<file path="config.mk">
export PLATFORM = asap7
export DESIGN_NAME = demux_dispatcher
export DESIGN_NICKNAME = d
export VERILOG_FILES = /design/src/rtl/demux_dispatcher.sv
export SDC_FILE = /design/constraint.sdc
export NUM_CORES = 1
export LEC_CHECK = 0
export BUFFER_PORTS_ARGS = -buffer_cell BUFx2_ASAP7_75t_R
export CORE_ASPECT_RATIO = 1.2
export CORE_MARGIN = 1.5
export CORE_UTILIZATION = 25
export CORNER = TC
export CTS_BUF_LIST = BUFx4_ASAP7_75t_R
export DETAILED_ROUTE_END_ITERATION = 6
export SETUP_SLACK_MARGIN = 2.0
export SLEW_MARGIN = 20
export SYNTH_ARGS = -nofsm -noshare
export SYNTH_HDL_FRONTEND = slang
export SYNTH_SLANG_ARGS = --single-unit
</file>
<file path="constraint.sdc">
# times in ps, capacitances in fF
create_clock -name clk -period 360 [get_ports clk]
set_input_delay 36 -clock clk [delete_from_list [all_inputs] [get_ports clk]]
set_output_delay 36 -clock clk [all_outputs]
set_load 1 [all_outputs]
</file>
<file path="src/rtl/demux_dispatcher.sv">
// Round-robin feeder for a 1-to-4 demux: accepts one word at a time, drives it
// on the chosen channel for a programmable number of cycles, and counts words.
module demux_dispatcher #(
    parameter int DW     = 3,
    parameter int HOLD_W = 4,
    parameter int CNT_W  = 8
) (
    input  logic                 clk,
    input  logic                 rst_n,
    input  logic                 in_valid,
    input  logic [DW-1:0]        in_data,
    output logic                 in_ready,
    input  logic [3:0]           ch_en,
    input  logic [HOLD_W-1:0]    hold_cycles,
    input  logic                 clr_cnt,
    output logic [DW-1:0]        dmx_in,
    output logic [1:0]           dmx_sel,
    output logic                 dmx_strobe,
    output logic                 busy,
    output logic [4*CNT_W-1:0]   cnt
);

    // Handshake: a word transfers on a rising edge where in_valid && in_ready.
    // in_ready is high only when idle with at least one channel enabled;
    // while it is low, in_valid and in_data are ignored (no buffering).

    localparam logic [0:0] ST_IDLE  = 1'b0;
    localparam logic [0:0] ST_DRIVE = 1'b1;

    logic [0:0]        state_q,  state_d;
    logic [1:0]        ptr_q,    ptr_d;
    logic [HOLD_W-1:0] hold_q,   hold_d;
    logic [DW-1:0]     data_q,   data_d;
    logic [1:0]        sel_q,    sel_d;
    logic              strobe_q, strobe_d;
    logic [CNT_W-1:0]  cnt_q [4];
    logic [CNT_W-1:0]  cnt_d [4];

    logic              accept;
    logic              done;
    logic [1:0]        pick_ch;
    logic [1:0]        cand;
    logic [HOLD_W-1:0] hold_load;

    assign in_ready  = (state_q == ST_IDLE) && (ch_en != 4'b0000);
    assign accept    = in_valid && in_ready;
    assign hold_load = (hold_cycles == '0) ? HOLD_W'(1) : hold_cycles;
    assign done      = (state_q == ST_DRIVE) && (hold_q <= HOLD_W'(1));

    // Search ptr+1, ptr+2, ptr+3, ptr; descending loop so the nearest wins.
    always_comb begin
        pick_ch = ptr_q;
        cand    = '0;
        for (int k = 4; k >= 1; k--) begin
            cand = ptr_q + 2'(k);
            if (ch_en[cand]) begin
                pick_ch = cand;
            end
        end
    end

    always_comb begin
        state_d  = state_q;
        ptr_d    = ptr_q;
        hold_d   = hold_q;
        data_d   = data_q;
        sel_d    = sel_q;
        strobe_d = strobe_q;
        case (state_q)
            ST_IDLE: begin
                if (accept) begin
                    state_d  = ST_DRIVE;
                    hold_d   = hold_load;
                    data_d   = in_data;
                    sel_d    = pick_ch;
                    strobe_d = 1'b1;
                end
            end
            ST_DRIVE: begin
                if (done) begin
                    state_d  = ST_IDLE;
                    ptr_d    = sel_q;
                    hold_d   = '0;
                    data_d   = '0;
                    strobe_d = 1'b0;
                end else begin
                    hold_d = hold_q - HOLD_W'(1);
                end
            end
            default: begin
                state_d  = ST_IDLE;
                hold_d   = '0;
                data_d   = '0;
                strobe_d = 1'b0;
            end
        endcase
    end

    // Clear takes priority over a completion increment on the same edge.
    always_comb begin
        for (int i = 0; i < 4; i++) begin
            cnt_d[i] = cnt_q[i];
            if (clr_cnt) begin
                cnt_d[i] = '0;
            end else if (done && (sel_q == 2'(i)) && (cnt_q[i] != {CNT_W{1'b1}})) begin
                cnt_d[i] = cnt_q[i] + CNT_W'(1);
            end
        end
    end

    always_ff @(posedge clk) begin
        if (!rst_n) begin
            state_q  <= ST_IDLE;
            ptr_q    <= 2'd3;
            hold_q   <= '0;
            data_q   <= '0;
            sel_q    <= '0;
            strobe_q <= 1'b0;
            for (int i = 0; i < 4; i++) begin
                cnt_q[i] <= '0;
            end
        end else begin
            state_q  <= state_d;
            ptr_q    <= ptr_d;
            hold_q   <= hold_d;
            data_q   <= data_d;
            sel_q    <= sel_d;
            strobe_q <= strobe_d;
            for (int i = 0; i < 4; i++) begin
                cnt_q[i] <= cnt_d[i];
            end
        end
    end

    always_comb begin
        for (int i = 0; i < 4; i++) begin
            cnt[CNT_W*i +: CNT_W] = cnt_q[i];
        end
    end

    assign dmx_in     = data_q;
    assign dmx_sel    = sel_q;
    assign dmx_strobe = strobe_q;
    assign busy       = (state_q == ST_DRIVE);

endmodule

</file>
==> results of run 1 <==
## synth_stat cells
| library cell | instances |
|---|---|
| AND2x2 | 20 |
| BUFx6f | 1 |
| OR5x1 | 9 |
| INVx2 | 2 |
| AO21x1 | 4 |
| OAI21x1 | 10 |
| BUFx2 | 6 |
| INVx1 | 54 |
| AO33x2 | 1 |
| AND5x1 | 1 |
| NOR2x1 | 8 |
| NOR3x1 | 1 |
| NAND2x1 | 15 |
| NAND2x2 | 1 |
| DFFHQNx1 | 45 |
| XNOR2x2 | 4 |
| AND3x1 | 21 |
| AO221x1 | 1 |
| OR4x1 | 12 |
| OA211x2 | 7 |
| AND4x1 | 3 |
| AO22x1 | 1 |
| XNOR2x1 | 3 |
| AOI21x1 | 6 |
| NAND3x1 | 1 |
| AO32x1 | 2 |
| OR2x2 | 5 |
| AND3x2 | 2 |
| OA21x2 | 11 |
| OR3x1 | 23 |
## layout by cell type, fill, tap and decap left out, drive strengths merged, types with 7 or more instances in the layout
master,count
OA211,7
NAND2,16
AND3,23
BUF,59
INV,59
NOR2,8
DFFHQN,45
AND2,20
OAI21,10
OR5,9
OR3,23
XNOR2,7
OR4,12
OA21,11
## sequential cells by signal (all words and copies together) (netlist names)
register and cells:
cnt_q 32, hold_q 4, dmx_in 3, dmx_sel 2
ptr_q 2, busy 1, dmx_strobe 1
## worst max path at each step
| stage | slack [ps] | end |
|---|---|---|
| global placement | 75 | cnt_q[1][4] |
| detailed placement | 71 | cnt_q[1][4] |
| global route | 62 | cnt_q[3][7] |
| finish | 71 | cnt_q[1][4] |
| floorplan | 84 | cnt_q[1][4] |
| CTS | 72 | cnt_q[1][4] |
## cells by family (layout without fill, tap and decap cells)
logic type | after synthesis | in the layout
flops | 45 | 45
compound gates | 43 | 43
simple gates | 122 | 122
buf+inv | 63 | 118
xor+xnor | 7 | 7
## layout make-up
class | count | area, µm² | share of cell area, %
clock buffers | 5 | 0.510 | 1.26
inverters | 56 | 2.48 | 6.14
clock inverters | 3 | 0.219 | 0.542
flip-flops and latches | 45 | 13.1 | 32.5
multi-input cells | 172 | 17.4 | 43.1
well taps | 92 | 2.68 | 6.65
repair buffers | 54 | 3.94 | 9.76
## per-stage QoR
stage	hold slack, ps	utilization (%)	area, µm²	instances	setup slack, ps
floorplan	54.7	-	33.6	280	83.8
global placement	55.9	30.3	39.6	419	74.8
detailed placement	57.0	30.3	39.6	419	71.4
CTS	11.6	30.8	40.3	427	72.5
global route	10.3	30.8	40.3	427	62.0
finish	11.7	30.8	40.3	427	71.0
## critical path: cells and delay by family (launching register included)
kind	cells	cell delay (ps)
and+or+nand+nor	3	169
DFF	1	90
AOI/OAI and AO/OA	1	17
## layer usage
metal  share of wire, %  global-route usage, %
M6                    0                      0
M2                   47                   9.70
M7                    0                      0
M3                   42                   6.82
M4                  8.8                   2.15
M5                  2.3                   1.04
## power breakdown
| group | switching [W] | internal [W] | total, W |
|---|---|---|---|
| Combinational | 0.0000189 | 0.0000182 | 0.0000372 |
| Sequential | 0.00000616 | 0.000153 | 0.000159 |
| Clock | 0.0000500 | 0.0000285 | 0.0000785 |
| Total | 0.0000751 | 0.000199 | 0.000275 |
==> qor.txt, run 1 <==
M4 Wirelength: 61 µm
Resize count post-CTS: 0
Pwr/cell area: 6800 mW/mm²
M2 wire length: 324 µm
Crit Path Max Fanout: 13
Nets: 349
Setup TNS: 0 ps
Post-synthesis compound-gate area fraction: 14.3%
H-tree depth: 2
Post-Syn Area per Cell: 0.120 µm²
Synth area leader: DFFHQNx1
Hold Path Class: in2reg
Initial Utilization: 25.7%
DRC: 0
Worst reg2reg path endpoint: cnt_q[1][4]
Layout cell share with drive strength beyond 1: 34.3%
Antenna-violating nets left: 0
Largest family of logic cells by synthesized area: simple AND/OR/NAND/NOR gates
Register bit total from synthesis: 45
Status: completed
IO buf count: 54
Peak VDD IR: 0.00172 V
Vias post-DR: 2524
Vias/cell: 5.91
Sequential share of the synthesized area: 39.1%
Fmax: 3.46 GHz
Synth top area share: 39.1%
Setup violations, final: 0
CTS root buf: BUFx4
Yosys warns: 1
Initial DRC count: 61
Placed wire-length estimate: 545 µm
Mapped Nets: 295
Clock Skew: 4.28 ps
Crit-path slowest cell: DFFHQNx1
CP Launch Type: register
Worst r2r src: busy
TritonCTS Buffers: 5
Adder-cell share of the synthesized area: 0%
Ports: 55
Worst Tran Pin Value: 113 ps
Post-Syn Instances: 280
WL M3: 293 µm
Clk sinks: 45
Area Overhead vs Synth: 20.1%
First-pass GRT wire length: 1130 µm
Unique masters post-synth: 30
WL/cell: 1.63 µm
Filler Cells Inserted: 634
Total grt overflow: 0
Hold path startpoint: rst_n
Max-slew violation count: 0
CTS clk-pin slew, worst paths: 26 ps
Overall Global Routing Usage: 4.00%
Final hold vios: 0
CP endpoint kind: register
Worst Hold Path Cells: 2
Die X: 13.6 µm
Slew HR: 64.7%
WHS Endpoint: ptr_q[1]
Critical Path AT: 336 ps
Pin count of the biggest net entering global routing: 28
Fin crit period: 289 ps
Die height: 15.7 µm
Routed wire length: 696 µm
Rows: 46
Max-cap violations: 0
Die Area: 213 µm²
Post-synthesis simple-gate area fraction: 34.0%
Placer Congestion: 0.513
Crit share post-route: 80.3%
Core area: 131 µm²
Worst Path Required: 407 ps
Clock Latency Late Sink: 58 ps
Hold-fix buffers, CTS: 0
Number of global-route vias before repair: 2354
Clock buffer depth: 2
Top cells by area, synth: DFFHQNx1, INVx1, OR3x1
Xor-xnor portion of the synthesized cell area: 3.47%
Total power: 0.000275 W
TritonCTS clock tree: built
Unrepaired setup endpoints after global routing: false
Static leakage: 36.2 nW
Worst path max stage delay: 90 ps
Synth Cell Area: 33.6 µm²
Pre-antenna DRT Iters: 2
R2R setup slack: 71 ps
Worst Setup SP: busy
Worst reg-to-reg path cell count: 4
Crit-path cells: OR5x1 > OR5x1 > OAI21x1 > AND3x2
Most used cell, CP: OR5x1
Post-CTS Setup Inserts: 0
Crit path kind: reg2reg
N_diodes: 0
Note: power is estimated with default switching activity, not from simulation.
==> run 2: changes to the inputs <==
==> constraint.sdc (replaced) <==
# times in ps, capacitances in fF
create_clock -name clk -period 240 [get_ports clk]
set_input_delay 24 -clock clk [delete_from_list [all_inputs] [get_ports clk]]
set_output_delay 24 -clock clk [all_outputs]
set_load 1 [all_outputs]
==> run 2 against run 1 <==
Effect of this change:
- the flow now finishes with violations (negative setup slack)
- design area is 12% higher
- combinational power is 92% higher
- power is 55% higher
- worst hold slack worse by 6.7 ps
- sequential power is 48% higher
- die area stayed put
- via count is 7.5% higher
- sequential share of layout area is 3.5 points lower
- core utilization is 3.8 points higher
==> qor.txt, run 2 (synthesis results as in run 1) <==
Static leakage: 46.4 nW (+28%)
Number of flip-flops in the largest register: 32 (unchanged)
Failing checks: negative setup slack
Setup violations, final: 12 (+12)
Final WS setup: -14.8 ps (-85.9 ps)
Worst path max stage delay: 65 ps (-25 ps)
Die Area: 213 µm² (unchanged)
Commonest cells after routing, fill and taps aside: BUFx2, INVx1, BUFx3
Hold Path Class: in2reg
Status: finished, violations left
Unrepaired setup endpoints after global routing: true
Fmax: 3.92 GHz (+13%)
TritonCTS Buffers: 5 (unchanged)
Initial DRC count: 43 (-30%)
Clock Latency Late Sink: 58 ps (about the same)
Clk sinks: 45 (unchanged)
Pin count of the biggest net entering global routing: 28 (unchanged)
Final hold vios: 0 (unchanged)
Vias/cell: 5.64 (-4.6%)
Ports: 55 (unchanged)
IO buf count: 54 (unchanged)
Layout cell share with drive strength beyond 1: 44.0% (+9.6 points)
Top reg by flops: cnt_q
Commonest non-fill, non-tap cell in the layout: BUFx2
Nets: 403 (+15%)
Overall Global Routing Usage: 4.18% (+0.18 points)
Placer Congestion: 0.516 (+0.57%)
Core area: 131 µm² (unchanged)
Number of global-route vias before repair: 2617 (+11%)
CP Launch Type: register
Max-slew violation count: 0 (unchanged)
Antenna-violating nets left: 0 (unchanged)
Max-cap violations: 0 (unchanged)
Critical Path AT: 302 ps (-34 ps)
CTS clk-pin slew, worst paths: 25 ps (about the same)
First-pass GRT wire length: 1170 µm (+3.4%)
Slew HR: 70.5% (+5.8 points)
TritonCTS clock tree: built
Setup TNS: -88.1 ps (-88.1 ps)
Finished Cell Area: 45.3 µm² (+12%)
Area Overhead vs Synth: 34.8%
Pre-antenna DRT Iters: 3 (+1)
Total grt overflow: 0 (unchanged)
N_diodes: 0 (unchanged)
Worst Path Required: 287 ps (-120 ps)
Die X: 13.6 µm (unchanged)
Initial Utilization: 25.7% (unchanged)
Vias post-DR: 2713 (+7.5%)
Area post-placement: 43.9 µm² (+11%)
Rows: 46 (unchanged)
Routed wire length: 712 µm (+2.3%)
WL/cell: 1.48 µm (-9.2%)
Placed wire-length estimate: 577 µm (+5.9%)
CP endpoint kind: register
Clock buffer depth: 2 (unchanged)
Crit-path slowest cell: DFFHQNx1
Crit Path Max Fanout: 5 (-8)
Crit path kind: reg2reg
Die height: 15.7 µm (unchanged)
Pwr/cell area: 9370 mW/mm² (+38%)
CTS root buf: BUFx4
Clock Skew: 3.60 ps (-0.674 ps)
Fin crit period: 255 ps (-34.1 ps)
Crit-path cells: NAND2x2 > OR5x1 > BUFx3 > OR4x1 > XNOR2x2 > AND2x2
H-tree depth: 2 (unchanged)
Crit share post-route: 106% (+26 points)
DRC: 0 (unchanged)
Worst Tran Pin Value: 94.5 ps (-18.6 ps)
Peak VDD IR: 0.00370 V (+120%)
-- run 2: cell type report --
type | instances | area, µm²
Clock inverter | 3 | 0.204
Inverter | 56 | 2.51
Tap cell | 92 | 2.68
Fill cell | 649 | 85.5
Timing Repair Buffer | 108 | 8.82
Sequential cell | 45 | 13.1
Multi-Input combinational cell | 172 | 17.4
Clock buffer | 5 | 0.510
-- run 2: metrics by stage --
step / worst slack, ps / cells / power (W) / hold WS (ps) / util [%]
6_report: -14.8 / 481 / 0.000424 / 5.01 / 34.6
5_1_grt: -21.6 / 481 / 0.000437 / 2.01 / 34.6
4_1_cts: -18.7 / 481 / 0.000427 / 3.13 / 34.5
3_5_place_dp: -32.6 / 467 / 0.000315 / 57.3 / 33.5
3_3_place_gp: -30.6 / 467 / 0.000315 / 56.9 / 33.5
2_1_floorplan: -35.3 / 280 / 0.000291 / 50.7 / -
-- run 2: worst max-delay path, delay by kind of cell (launching register included) --
family	cells	cell delay, ps
XOR/XNOR	1	31
buffers and inverters	1	26
flip-flops	1	65
AND/OR/NAND/NOR	4	122
-- run 2: per-layer routing --
layer | track usage (%) | routed length, µm | vias up
M7 | 0 | 0 | -
M6 | 0 | 0 | 0
M5 | 1.00 | 16 | 0
M4 | 2.33 | 77 | 20
M3 | 7.69 | 319 | 124
M2 | 9.44 | 299 | 1414
M1 | - | - | 1155
-- run 2: final timing paths --
kind / from / to / slack, ps / depth (start not counted)
setup / recovery: hold_q[1] / cnt_q[3][2] / -15 / 6
hold / removal: in_data[2] / dmx_in[2] / 5 / 3
setup reg to reg: hold_q[1] / cnt_q[3][2] / -15 / 6
hold reg to reg: cnt_q[2][7] / cnt_q[2][7] / 56 / 1
-- run 2: what timing repair did --
| item | 4_1_cts | 5_1_grt |
|---|---|---|
| endpoints found under the setup margin | 23 | 28 |
| endpoints found under the hold margin | 5 | 0 |
| setup buffers | 5 | 1 |
| gates resized for setup | 2 | 3 |
| pin swaps | 21 | 11 |
| hold buffers | 1 | 0 |
-- run 2: report_power, final --
part	switching, W	total, W	internal [W]
clock	0.0000748	0.000117	0.0000421
combinational	0.0000332	0.0000713	0.0000381
sequential	0.00000705	0.000236	0.000229
==> run 3: changes to the inputs <==
--- a/config.mk
+++ b/config.mk
@@ -12,6 +12,7 @@
 export CORNER = TC
 export CTS_BUF_LIST = BUFx4_ASAP7_75t_R
 export DETAILED_ROUTE_END_ITERATION = 6
+export RECOVER_POWER = 100
 export SETUP_SLACK_MARGIN = 2.0
 export SLEW_MARGIN = 20
 export SYNTH_ARGS = -nofsm -noshare
==> constraint.sdc (replaced) <==
# times in ps, capacitances in fF
create_clock -name clk -period 310 [get_ports clk]
set_input_delay 31 -clock clk [delete_from_list [all_inputs] [get_ports clk]]
set_output_delay 31 -clock clk [all_outputs]
set_load 1 [all_outputs]
==> run 3 against run 2 <==
Effect of this change:
- the flow now finishes without violations
- critical path depth decreased by 1
- first-iteration DRC count increased by 65%
- count of clock-buffer cells in the layout unchanged
- largest cell class unchanged
==> qor.txt, run 3 (synthesis results as in run 1) <==
M4 Wirelength: 70 µm (-9.1%)
Pwr/cell area: 8010 mW/mm² (-15%)
Peak VDD IR: 0.00236 V (-36%)
Layout cell share with drive strength beyond 1: 34.5% (-9.4 points)
Worst path max stage delay: 78 ps (+12 ps)
Flop pwr share: 56.1% (+0.5 points)
Fmax: 3.50 GHz (-11%)
Combinational Power Share: 13.3% (-3.5 points)
Status: completed
Resize count post-CTS: 0 (-2)
Antenna-violating nets left: 0 (unchanged)
Commonest non-fill, non-tap cell in the layout: BUFx2
Placed wire-length estimate: 533 µm (-7.7%)
IO buf count: 54 (unchanged)
Initial Utilization: 25.7% (unchanged)
Critical Path AT: 331 ps (+29 ps)
Post-CTS Setup Inserts: 0 (-5)
Max-slew violation count: 0 (unchanged)
CP endpoint kind: register
Unrepaired setup endpoints after global routing: false
Placed Cells incl. Taps: 423 (-9.4%)
Initial DRC count: 71 (+65%)
Worst Path Required: 356 ps (+69 ps)
Die height: 15.7 µm (unchanged)
P_sw: 0.0000932 W (-19%)
Clk sinks: 45 (unchanged)
Filler Cells Inserted: 629 (-3.1%)
Fin crit period: 285 ps (+30.7 ps)
Slew HR: 69.8% (-0.69 points)
DRC: 0 (unchanged)
Die Area: 213 µm² (unchanged)
Hold Path Class: in2reg
Crit share post-route: 92.1% (-14 points)
Hold-fix buffers, CTS: 0 (-1)
Commonest cells after routing, fill and taps aside: BUFx2, INVx1, DFFHQNx1
WL/cell: 1.53 µm (+3.6%)
Clock Skew: 4.32 ps (+0.715 ps)
P_int: 0.000234 W (-24%)
Fin util: 31.3% (-3.3 points)
Rows: 46 (unchanged)
Top reg by flops: cnt_q
Setup violations, final: 0 (-12)
Area post-placement: 40.0 µm² (-8.9%)
Non-filler instance count after layout: 431 (-10%)
Ports: 55 (unchanged)
Nets: 353 (-12%)
Switching portion of total power: 28.4% (+1.3 points)
Area Overhead vs Synth: 21.8%
Pin count of the biggest net entering global routing: 28 (unchanged)
Core area: 131 µm² (unchanged)
Worst path bufs/invs: 0 (-1)
Final Hold Slack: 6.23 ps (+1.22 ps)
CTS clk-pin slew, worst paths: 27 ps (about the same)
H-tree depth: 2 (unchanged)
Worst Tran Pin Value: 96.7 ps (+2.20 ps)
Crit Path Max Fanout: 6 (+1)
Number of flip-flops in the largest register: 32 (unchanged)
Overall Global Routing Usage: 3.82% (-0.36 points)
Worst path top cell family by delay: simple AND/OR/NAND/NOR gates
Crit-path slowest cell: DFFHQNx1
N_diodes: 0 (unchanged)
Max-cap violations: 0 (unchanged)
CP Launch Type: register
Static leakage: 36.7 nW (-21%)
WL M3: 288 µm (-9.7%)
Crit-path cells: NAND2x2 > OR5x1 > OR4x1 > OR3x1 > AOI21x1
Clock Latency Late Sink: 59 ps (about the same)
Placer Congestion: 0.505 (-2.0%)
Highest routed layer: M5
Routed wire length: 661 µm (-7.2%)
TritonCTS clock tree: built
First-pass GRT wire length: 1080 µm (-8.0%)
Vias/cell: 5.61 (-0.53%)
Setup TNS: 0 ps (+88.1 ps)
Power share of the clock group: 30.6% (+3.1 points)
Finished Cell Area: 40.9 µm² (-9.6%)
Clock buffer depth: 2 (unchanged)
Number of global-route vias before repair: 2287 (-13%)
Vias post-DR: 2418 (-11%)
Crit path kind: reg2reg
Die X: 13.6 µm (unchanged)
Total grt overflow: 0 (unchanged)
Final hold vios: 0 (unchanged)
Pre-antenna DRT Iters: 2 (-1)
TritonCTS Buffers: 5 (unchanged)
CTS root buf: BUFx4
R2R setup slack: 25 ps (+39 ps)
M2 wire length: 292 µm (-2.3%)
## run 3: worst reg2reg max path: cells and delay by family (launching register included)
| kind | cells | stage delay [ps] |
|---|---|---|
| and+or+nand+nor | 4 | 182 |
| DFF | 1 | 78 |
| AOI/OAI and AO/OA | 1 | 14 |
## run 3: metal layers
metal | track usage (%) | vias to the layer above
M2 | 9.26 | 1248
M1 | - | 1056
M3 | 6.71 | 94
M4 | 2.15 | 20
M7 | 0 | -
M5 | 0.625 | 0
M6 | 0 | 0
## run 3: cell type report
class | count | area (µm²) | share of cell area, %
clock buffer | 5 | 0.510 | 1.25
sequential | 45 | 13.1 | 32.1
multi-input combinational | 172 | 17.4 | 42.5
clock inverter | 3 | 0.510 | 1.25
timing repair buffer | 58 | 4.23 | 10.3
inverter | 56 | 2.45 | 5.99
tap | 92 | 2.68 | 6.56
## run 3: power groups by stage
stage / Sequential, W / Clock (W) / Combinational [W]
2_1_floorplan: 0.000190 / 0 / 0.0000359
3_3_place_gp: 0.000191 / 0 / 0.0000442
3_5_place_dp: 0.000192 / 0 / 0.0000442
4_1_cts: 0.000184 / 0.000102 / 0.0000444
5_1_grt: 0.000184 / 0.000107 / 0.0000465
6_report: 0.000184 / 0.000100 / 0.0000436
## run 3: per-stage QoR
step,total power [W],worst slack (ps)
finish,0.000328,24.5
global route,0.000338,15.7
CTS,0.000330,25.4
detailed placement,0.000236,25.5
global placement,0.000236,29.8
floorplan,0.000225,33.8
## run 3: worst paths after layout
path | depth (start not counted) | end | from
worst max register to register | 5 | cnt_q[3][7] | hold_q[1]
worst min register to register | 1 | cnt_q[1][7] | cnt_q[1][7]
worst min-delay path | 2 | ptr_q[0] | rst_n
worst max-delay path | 5 | cnt_q[3][7] | hold_q[1]
